==> config.mk <==
export PLATFORM = asap7
export DESIGN_NAME = sub32_serial
export DESIGN_NICKNAME = d
export VERILOG_FILES = /design/src/rtl/sub32_serial.sv
export SDC_FILE = /design/constraint.sdc
export NUM_CORES = 1
export LEC_CHECK = 0
export ABC_AREA = 1
export BUFFER_PORTS_ARGS = -buffer_cell BUFx4_ASAP7_75t_R
export CAP_MARGIN = 15
export CORE_MARGIN = 2
export CORE_UTILIZATION = 25
export CORNER = BC
export DETAILED_ROUTE_END_ITERATION = 12
export PLACE_DENSITY_LB_ADDON = 0.1
export SKIP_LAST_GASP = 1
export SLEW_MARGIN = 20
export SYNTH_ARGS = -nofsm -noshare
export SYNTH_HDL_FRONTEND = slang
export SYNTH_SLANG_ARGS = --single-unit
==> constraint.sdc <==
# times in ps, capacitances in fF
create_clock -name clk -period 490 [get_ports clk]
set_clock_uncertainty 15 [all_clocks]
set_input_delay 24.5 -clock clk [delete_from_list [all_inputs] [get_ports clk]]
set_output_delay 24.5 -clock clk [all_outputs]
set_load 1 [all_outputs]
==> src/rtl/sub32_serial.sv <==
// Bit-serial sign-magnitude subtractor: diff = num1 - num2.
// One magnitude bit per clock, LSB first, then a fix-up cycle for sign/borrow.
module sub32_serial #(
    parameter int BIT_DEPTH = 32
) (
    input  logic                 clk,
    input  logic                 nrst,
    input  logic                 start,
    input  logic [BIT_DEPTH-1:0] num1,
    input  logic [BIT_DEPTH-1:0] num2,
    output logic                 ready,
    output logic                 busy,
    output logic                 done,
    output logic [BIT_DEPTH-1:0] diff,
    output logic                 overflow
);

    localparam int M  = BIT_DEPTH - 1;
    localparam int CW = $clog2(BIT_DEPTH);

    typedef enum logic [1:0] {
        IDLE,
        CALC,
        FIX
    } state_t;

    state_t state, state_nx;

    logic [CW-1:0] cnt;
    logic [M-1:0]  a, b, r;
    logic          c;
    logic          op_sub;
    logic          sgn1;

    logic          s1n, s2n;
    logic          ai, bi, sum, cout, last;
    logic [M-1:0]  mag;
    logic          rsgn, rovf;

    // -0 operands are folded to +0 before the operation is chosen
    always_comb begin
        s1n  = num1[M] & (|num1[M-1:0]);
        s2n  = num2[M] & (|num2[M-1:0]);
        ai   = a[0];
        bi   = b[0];
        sum  = ai ^ bi ^ c;
        cout = op_sub ? ((~ai & bi) | (~ai & c) | (bi & c))
                      : ((ai & bi) | (ai & c) | (bi & c));
        last = (cnt == CW'(M - 1));
    end

    // a final borrow means |num2| > |num1|: negate and flip sign
    always_comb begin
        mag  = (op_sub && c) ? (-r) : r;
        rovf = ~op_sub & c;
        rsgn = op_sub ? (sgn1 ^ c) : sgn1;
        if (mag == '0 && !rovf) rsgn = 1'b0;
    end

    always_comb begin
        state_nx = state;
        unique case (state)
            IDLE:    if (start) state_nx = CALC;
            CALC:    if (last)  state_nx = FIX;
            FIX:     state_nx = IDLE;
            default: state_nx = IDLE;
        endcase
    end

    assign ready = (state == IDLE);
    assign busy  = (state != IDLE);

    always_ff @(posedge clk or negedge nrst) begin
        if (!nrst) state <= IDLE;
        else       state <= state_nx;
    end

    always_ff @(posedge clk or negedge nrst) begin
        if (!nrst) begin
            cnt      <= '0;
            a        <= '0;
            b        <= '0;
            r        <= '0;
            c        <= 1'b0;
            op_sub   <= 1'b0;
            sgn1     <= 1'b0;
            diff     <= '0;
            overflow <= 1'b0;
            done     <= 1'b0;
        end else begin
            done <= 1'b0;
            unique case (state)
                IDLE: begin
                    if (start) begin
                        a      <= num1[M-1:0];
                        b      <= num2[M-1:0];
                        r      <= '0;
                        cnt    <= '0;
                        c      <= 1'b0;
                        sgn1   <= s1n;
                        op_sub <= (s1n == s2n);
                    end
                end
                CALC: begin
                    a   <= a >> 1;
                    b   <= b >> 1;
                    r   <= {sum, r[M-1:1]};
                    c   <= cout;
                    cnt <= cnt + CW'(1);
                end
                FIX: begin
                    diff     <= {rsgn, mag};
                    overflow <= rovf;
                    done     <= 1'b1;
                end
                default: ;
            endcase
        end
    end

endmodule

-- Yosys cells after proc, flatten, opt, wreduce, memory -nomap -nowiden
Index checks and enable logic that the tools add are counted.
- register bits: 137
- input port bits: 67
- output and inout port bits: 36
- word-level logic and storage cells: 66
- add/sub/neg operators: 2
- equality and inequality tests: 6
- mux-type cells: 18
- bitwise logic cells: 17
- reductions and logical operators: 12
- operators with widths (cell ; count):
    $pmux W31 S2 ; 3
    $mux W31 ; 4
    $reduce_or A31 Y1 ; 2
    $logic_not A31 Y1 ; 1
    $neg A31 Y31 ; 1
    $pmux W5 S2 ; 1
    $and A1 B1 Y1 ; 8
    $reduce_and A2 Y1 ; 3
    $add A5 B1 Y5 const B ; 1
    $eq A5 B5 Y1 const B ; 1
    $mux W1 ; 5
    $mux W5 ; 1
    $mux W2 ; 2
    $ne A2 B2 Y1 const B ; 2
    $or A1 B1 Y1 ; 4
    $pmux W2 S2 ; 1
    $reduce_bool A2 Y1 ; 2
    $xor A1 B1 Y1 ; 3
    $eq A2 B1 Y1 const B ; 1
    $eq A2 B2 Y1 const B ; 1
    $logic_and A1 B1 Y1 ; 2
    $logic_not A2 Y1 ; 1
    $not A1 Y1 ; 2
    $pmux W1 S2 ; 1
    2 further kinds ; 2

-- Logic depth before layout (Yosys ltp)
Gate-level depths: netlist of run 1.
- depth in word-level cells: 6
- gate-level depth with buffers: 14
- gate-level depth less buffers: 14

-- Least setup slack after synthesis of run 1
Ideal clock, no wire load.
- kind: register -> register
- start: register c
- end: register diff[31]
- library setup time: 14.9 ps
- arrival time: 231.8 ps
- required time: 460.1 ps
- slack: 228.3 ps
- stages on the path, launching flop included: 13
- buffers on the path: 1
- period minus slack after synthesis: 261.7 ps
- cells stage by stage: DFFASRHQNx1 NOR2x2 BUFx12f OAI21x1 NAND2x1 NOR2x1 NAND2x1 XOR2x2 NAND3x1 NOR2x1 NAND2x1 OAI21x1 NAND2x1
- longest elaborated chain between the ends: 5
- elaborated cells on any way between the ends: 9
- those cells by class: mux: 3; bitwise: 2; reduce/logical: 4
- RTL lines (element ; line ; RTL):
    start: declaration ; 31 ; logic c;
    start signal: assignment ; 108 ; c <= cout;
    $logic_and A1 B1 Y1 ; 54 ; mag = (op_sub && c) ? (-r) : r;
    $mux W31 ; 54 ;
    $logic_not A31 Y1 ; 57 ; if (mag == '0 && !rovf) rsgn = 1'b0;
    $logic_and A1 B1 Y1 ; 57 ;
    $mux W1 (*) ; 57 ;
    end signal: assignment ; 112 ; diff <= {rsgn, mag};
    end: declaration ; 14 ; output logic [BIT_DEPTH-1:0] diff,
Mark *: on every way between the ends. The rest lies on a longest branch, timed or not.
A chain may end at the register's enable or synchronous reset.

-- Worst setup path after layout of run 1
Ends and elaborated chain as after synthesis.

==> results of run 1 <==
[synthesized netlist by cell type (all sizes together), types with 2 or more instances]
cell type | count | share of area
AND4 | 3 | 0.0026
NAND2 | 76 | 0.058
OAI22 | 5 | 0.0063
OR4 | 9 | 0.0079
INV | 162 | 0.061
NOR2 | 60 | 0.048
AO32 | 35 | 0.035
AOI21 | 4 | 0.0040
XOR2 | 22 | 0.031
OR2 | 2 | 0.0015
AND5 | 4 | 0.0040
NOR3 | 2 | 0.0028
NAND3 | 18 | 0.026
AO21 | 160 | 0.12
AND3 | 6 | 0.0045
BUF | 47 | 0.034
OR5 | 2 | 0.0020
DFFASRHQN | 137 | 0.45
OA21 | 25 | 0.022
OAI21 | 65 | 0.065
AND2 | 21 | 0.016
[path summary, 6_finish.rpt]
check                          from        to  slack, ps  cells after the start
max                               c  diff[31]        166                     12
min reg2reg                   b[13]     b[13]         23                      1
min                            nrst     b[24]       -0.8                      4
max reg2reg                       c  diff[31]        166                     12
max in group asynchronous      nrst      a[8]        359                      5
min in group clk           num2[21]     b[21]          3                      6
[per-layer routing]
layer	vias up	global-route usage
M2	4998	0.129
M4	79	0.0208
M5	0	0.0183
M6	0	0
M7	-	0
M1	3519	-
M3	278	0.105
[logic make-up (layout without fill, tap and decap cells)]
kind of cell	after synthesis	after routing
xor+xnor	23	23
compound gates	296	296
simple gates	203	203
buf+inv	209	492
other cells	1	137
flops	137	137
[worst min-delay path, delay by kind of cell]
family                 cells  cell delay, ps
buffers and inverters      4              63
[state kept, by name (all words and copies together) (netlist names)]
signal	count
done	1
state	2
op_sub	1
overflow	1
sgn1	1
r	31
b	31
a	31
cnt	5
diff	32
c	1
[stage by stage]
step	power, uW	hold WS (ps)	area (sq um)	setup slack, ps
after floorplan	2140	-7.40	123	228
after global placement	2310	22.6	135	170
after detailed placement	2310	22.9	135	166
after CTS	2990	0.430	155	165
after global routing	3090	0.191	155	154
final	2960	-0.771	155	166
[cell type report]
type | instances | area (sq um) | share of cell area
clock buffer | 27 | 6.72 | 0.0433
clock inverter | 5 | 0.379 | 0.00244
inverter | 162 | 7.10 | 0.0457
multi-input combinational | 522 | 53.6 | 0.345
sequential | 137 | 51.9 | 0.334
tap | 158 | 4.61 | 0.0297
tie | 137 | 5.99 | 0.0386
timing repair buffer | 298 | 25.0 | 0.161
[power breakdown]
| part | total, uW | internal, uW | switching (uW) |
|---|---|---|---|
| Sequential | 765 | 617 | 148 |
| Combinational | 1600 | 776 | 827 |
| Clock | 587 | 388 | 198 |
==> flow_summary.yaml, run 1 <==
synth:
  synthAdderAreaFrac: 0
  async_flop_share: 1.00
  synth_xor_area_frac: 0.0320
  synth_cells: 869
  syn_area_per_cell_sq_um: 0.134
  seq_area_frac_synth: 0.445
  yosys_most_used_dff: "DFFASRHQNx1"
  synth_warnings: 1
  synth_comb_area_leader: "compound AO/OA/AOI/OAI gates"
  synth-seq-cells: 137
  syn_area_sq_um: 117
  synth_cell_types: 30
  synth_simple_gate_area_frac: 0.172
  synth_compound_area_frac: 0.255
placement:
  place_inst: 1228
  gp_congestion: 0.526
  hpwl_um: 2070
  io_buffers: 102
final_layout:
  layout.cells.non_filler: 1446
  n_antenna_cell: 0
  final_cell_mix: "BUFx2, INVx1, AO21x1"
  syn_to_final_growth_pct: 33.2
  drive_above_1_share: 0.318
  fillers: 2298
  final_common_cell: "BUFx2"
  final_util: 0.339
  nNetsFinal: 1342
floorplanning:
  num_rows: 79
  initial_utilization: 0.254
  pin_count: 103
  die-height_um: 25.6
  coreArea_sq_um: 458
  die-area_sq_um: 655
  die_w_um: 25.6
clock_network:
  cts_buffer_depth: 2
  cts_tree: "built"
  clk_latency_ps: 61
  ctsHtreeMaxLevel: 4
  postCtsSetupBuffers: 0
  clk_pin_slew_ps: 10
  post_cts_resized: 0
  cts_sinks: 137
  hold_buffers: 186
  clockRootBuffer: "BUFx8"
  cts_buffers: 17
pwr:
  p_leak_uw: 0.0785
  power_density_nw_per_um2: 19000
  vdd_drop_max_mv: 4.71
timing:
  hold_violations: 1
  tightest_slew_ps: 195
  whs_ps: -0.771
  maxSlewHeadroom: 0.390
  finalSetupViolations: 0
  post-route-period-util: 0.662
  grt_setup_unrepaired: "no"
  setup_tns_ps: 0
  max_freq_mhz: 3080
  period_needed_ps: 324
  finalMaxSlewViolations: 0
grt:
  grt_use_total: 0.0558
  gr-total-overflow: 0
  grt_pass1_vias: 8354
  grt_first_pass_wirelength_um: 4560
  grt_max_degree: 62
detailed_routing:
  drt_wl_total_um: 2920
  drc: 0
  wl_per_cell_um: 2.02
  ant_nets: 0
  firstDrtPassIters: 4
  first_iter_violations: 174
  viasPerCell: 6.14
  wl_m4_um: 165
  vias: 8874
  top_layer_used: "M5"
  dr_wl_m3_um: 1360
  wl_m2_um: 1300
setup_path:
  critPathMaxStageDelay_ps: 60
  critPathCaptureType: "register"
  crit_buf_inv: 2
  cpLargestDelayFamily: "simple AND/OR/NAND/NOR gates"
  crit_path_top_delay_cell: "DFFASRHQNx1"
  path_max_fanout: 15
  cp_common_cell: "NAND2x1"
  worstPathArrival_ps: 354
  start_kind: "register"
  path_class: "register to register"
  crit_required_ps: 520
  crit_chain: "NOR2x2 > BUFx3 > OAI21x1 > AND2x2 > INVx1 > NOR2x2 > NAND2x1 > XOR2x1 > NOR3x1 > NAND2x1 > OAI21x1 > NAND2x1"
run_status:
  violations: "negative hold slack"
  outcome: "finished with violations"
worst_hold_path:
  worstHoldPathType: "input pin to async pin"
run:
  drv_cap: 0
Power figures use the tool's default switching activity.
==> run 2, diff against run 1 <==
- clock period: 490 -> 300 ps (I/O delays scaled with it)
==> flow_summary.yaml, run 2 (same netlist as run 1, synthesis figures left out) <==
detailed_routing:
  drc: 0
  dr_wl_m3_um: 1430
  wl_m2_um: 1340
  firstDrtPassIters: 4
  drt_wl_total_um: 3020
  viasPerCell: 6.08
  wl_per_cell_um: 1.99
  ant_nets: 0
  first_iter_violations: 228
  vias: 9222
  wl_m4_um: 147
timing:
  post-route-period-util: 0.949
  finalSetupViolations: 0
  hold_violations: 0
  tightest_slew_ps: 192
  finalMaxSlewViolations: 0
  setup_tns_ps: 0
  grt_setup_unrepaired: "no"
  max_freq_mhz: 3510
  maxSlewHeadroom: 0.401
  period_needed_ps: 285
setup_path:
  crit_chain: "NOR2x2 > OAI21x1 > NAND2x1 > NOR2x1 > NAND2x1 > XOR2x2 > NAND3x1 > NOR2x1 > NAND2x1 > OAI21x1 > NAND2x1"
  critPathCaptureType: "register"
  rrSetupSlack_ps: 15
  crit_path_top_delay_cell: "DFFASRHQNx1"
  cpLargestDelayFamily: "simple AND/OR/NAND/NOR gates"
  worstPathArrival_ps: 315
  path_class: "register to register"
  crit_buf_inv: 0
  path_max_fanout: 12
  crit_required_ps: 330
  critPathMaxStageDelay_ps: 49
  start_kind: "register"
  cp_common_cell: "NAND2x1"
final_layout:
  final_cell_mix: "BUFx2, INVx1, AO21x1"
  fillers: 2416
  syn_to_final_growth_pct: 37.9
  largest_register: "diff"
  largest_reg_flops: 32
  nNetsFinal: 1414
  n_antenna_cell: 0
  layout.cells.non_filler: 1516
  seq_area_sq_um: 51.9
  multi_input_area_sq_um: 53.6
  drive_above_1_share: 0.353
  final_common_cell: "BUFx2"
placement:
  gp_congestion: 0.525
  hpwl_um: 2130
  place_inst: 1240
  io_buffers: 102
grt:
  grt_use_total: 0.0576
  grt_pass1_vias: 8602
  grt_first_pass_wirelength_um: 4710
  gr-total-overflow: 0
  grt_max_degree: 73
clock_network:
  cts_tree: "built"
  clk_latency_ps: 61
  clk_pin_slew_ps: 10
  cts_sinks: 137
  cts_buffers: 17
  ctsHtreeMaxLevel: 4
  post_cts_resized: 0
  clockRootBuffer: "BUFx8"
  cts_buffer_depth: 2
floorplanning:
  die-area_sq_um: 655
  die_w_um: 25.6
  die-height_um: 25.6
  num_rows: 79
  pin_count: 103
  initial_utilization: 0.254
  coreArea_sq_um: 458
worst_hold_path:
  worstHoldPathType: "input pin to register"
pwr:
  power_density_nw_per_um2: 31400
  p_leak_uw: 0.0821
  vdd_drop_max_mv: 10.6
run_status:
  outcome: "finished, final reports clean"
run:
  drv_cap: 0
[run 2: layer usage]
layer | track usage | part of all wire | up-vias
M7 | 0 | 0 | -
M6 | 0 | 0 | 0
M5 | 0.0217 | 0.034 | 0
M4 | 0.0167 | 0.049 | 70
M3 | 0.109 | 0.47 | 304
M2 | 0.134 | 0.44 | 5188
M1 | - | - | 3660
[run 2: repair_timing]
action | in CTS | in global routing
setup buffers | 0 | 0
hold buffers | 246 | 0
hold endpoints to repair | 122 | 0
[run 2: final timing paths]
check / startpoint / endpoint / cells past startpoint
setup / recovery: c / diff[31] / 11
hold / removal: num2[22] / b[22] / 7
setup reg to reg: c / diff[31] / 11
hold reg to reg: b[4] / b[4] / 1
max in group asynchronous: nrst / r[23] / 6
min in group asynchronous: nrst / a[0] / 6
[run 2: through the flow]
step | total power (uW) | util | setup WS, ps | area, sq um | hold slack (ps)
finish | 5040 | 0.351 | 15.4 | 161 | 4.75
global placement | 3800 | 0.297 | 19.6 | 136 | 22.0
floorplan | 3490 | - | 38.3 | 123 | -16.9
detailed placement | 3810 | 0.297 | 17.4 | 136 | 21.8
global route | 5260 | 0.351 | 1.55 | 161 | 1.84
CTS | 5090 | 0.351 | 17.7 | 161 | 0.0674
[run 2: power by group]
part | switching, uW | leakage, uW | internal (uW)
Combinational | 1420 | 0.0604 | 1440
Clock | 308 | 0.00664 | 630
Sequential | 237 | 0.0151 | 1010
[run 2: final cells by class]
class,instances,share of cell area
inverter,162,0.0442
multi-input combinational,522,0.334
sequential,137,0.323
clock buffer,29,0.0424
timing repair buffer,370,0.190
tap,158,0.0287
clock inverter,1,0.000453
tie,137,0.0373
[run 2: worst min-delay path: stages]
cell	delay [ps]
BUFx2	11
BUFx4	17
BUFx2	13
INVx1	6
BUFx2	13
AO21x1	13
OAI21x1	5
==> run 3, diff against run 2 <==
- clock period: 300 -> 350 ps (I/O delays scaled with it)
==> flow_summary.yaml, run 3 (same netlist as run 1, synthesis figures left out) <==
final_layout:
  nNetsFinal: 1366
  largest_reg_flops: 32
  final_cell_mix: "BUFx2, INVx1, AO21x1"
  final_common_cell: "BUFx2"
  drive_above_1_share: 0.328
  fillers: 2349
  n_antenna_cell: 0
  largest_register: "diff"
  layout.cells.non_filler: 1466
  syn_to_final_growth_pct: 34.8
clock_network:
  cts_buffer_depth: 2
  cts_tree: "built"
  clk_pin_slew_ps: 9
  cts_buffers: 17
  ctsHtreeMaxLevel: 4
  clockRootBuffer: "BUFx8"
  post_cts_resized: 0
  cts_sinks: 137
  clk_latency_ps: 62
grt:
  gr-total-overflow: 0
  grt_pass1_vias: 8634
  grt_first_pass_wirelength_um: 4670
  grt_max_degree: 73
  grt_use_total: 0.0572
setup_path:
  rr_worst_depth: 11
  r2r-end: "diff[31]"
  rrSetupSlack_ps: 32
  worstPathArrival_ps: 351
  critPathCaptureType: "register"
  start_kind: "register"
  path_class: "register to register"
  crit_required_ps: 383
  path_max_fanout: 16
  reg2reg_from: "c"
timing:
  max_freq_mhz: 3140
  finalSetupViolations: 0
  post-route-period-util: 0.908
  grt_setup_unrepaired: "no"
  setup_tns_ps: 0
  period_needed_ps: 318
  maxSlewHeadroom: 0.405
  tightest_slew_ps: 191
  finalMaxSlewViolations: 0
  whs_ps: -0.731
  hold_violations: 7
pwr:
  total_power_uw: 4200
  vdd_drop_max_mv: 8.35
  p_leak_uw: 0.0798
  power_density_nw_per_um2: 26700
run:
  drv_cap: 0
floorplanning:
  die_w_um: 25.6
  num_rows: 79
  die-area_sq_um: 655
  pin_count: 103
  initial_utilization: 0.254
  coreArea_sq_um: 458
  die-height_um: 25.6
detailed_routing:
  wl_per_cell_um: 2.04
  ant_nets: 0
  firstDrtPassIters: 4
  viasPerCell: 6.13
  drt_wl_total_um: 2990
  vias: 8980
  drc: 0
  first_iter_violations: 218
placement:
  gp_congestion: 0.527
  place_inst: 1233
  hpwl_um: 2100
  io_buffers: 102
run_status:
  violations: "negative hold slack"
  outcome: "finished with violations"
worst_hold_path:
  worstHoldPathType: "input pin to async pin"
-- run 3: cell types whose count changed in the layout (fill, tap and decap cells not counted), sizes merged --
cell	previous run	this run
INV	163	162
BUF	399	350
-- run 3: critical path, cell delays in order (launching register included) --
cell and delay (ps):
DFFASRHQNx1 59, NOR2x2 41, OAI21x1 48, NAND2x1 23, NOR2x1 20, NAND2x1 13
XOR2x2 24, NAND3x1 11, NOR2x1 11, NAND2x1 12, OAI21x1 9, NAND2x1 8
-- run 3: what timing repair did --
| action | in CTS | in global routing |
|---|---|---|
| hold buffers | 205 | 0 |
| setup buffers | 0 | 0 |
| endpoints found under the hold margin | 117 | 0 |
-- run 3: area by class of cell --
| type | instances | area [sq um] | share of cell area |
|---|---|---|---|
| Clock buffer | 28 | 7.16 | 0.0455 |
| Tap cell | 158 | 4.61 | 0.0293 |
| Timing Repair Buffer | 322 | 26.8 | 0.170 |
| Multi-Input combinational cell | 522 | 53.6 | 0.341 |
| Inverter | 162 | 7.10 | 0.0452 |
| Tie cell | 137 | 5.99 | 0.0381 |
| Sequential cell | 137 | 51.9 | 0.330 |
-- run 3: layer usage --
layer  global-route usage  share of wire  vias to the layer above  wire length, um
M1                      -              -                     3564                -
M2                  0.133           0.44                     5049             1320
M3                  0.107           0.47                      294             1410
M4                 0.0201          0.054                       73              162
M5                 0.0197          0.032                        0               97
M6                      0              0                        0                0
M7                      0              0                        -                0
-- run 3: stage by stage --
step | setup slack [ps] | instance area [sq um] | hold WS [ps] | util
3_5_place_dp | 33.3 | 135 | 17.2 | 0.295
3_3_place_gp | 37.8 | 135 | 17.2 | 0.295
2_1_floorplan | 88.3 | 123 | -14.4 | -
4_1_cts | 31.0 | 157 | 0.876 | 0.343
6_report | 32.0 | 157 | -0.731 | 0.343
5_1_grt | 18.5 | 157 | 1.56 | 0.343
-- run 3: where the power goes --
| part | switching, uW | total (uW) | internal, uW |
|---|---|---|---|
| combinational | 1180 | 2290 | 1120 |
| sequential | 204 | 1070 | 864 |
| clock | 263 | 839 | 576 |
-- run 3: worst max path at each step --
stage          startpoint       end  cells after the start  slack (ps)
6_report                c  diff[31]                     11          32
5_1_grt                 c  diff[31]                     11          19
4_1_cts                 c  diff[31]                     11          31
3_5_place_dp            c  diff[31]                     11          33
3_3_place_gp            c  diff[31]                     13          38
2_1_floorplan           c  diff[31]                     12          88
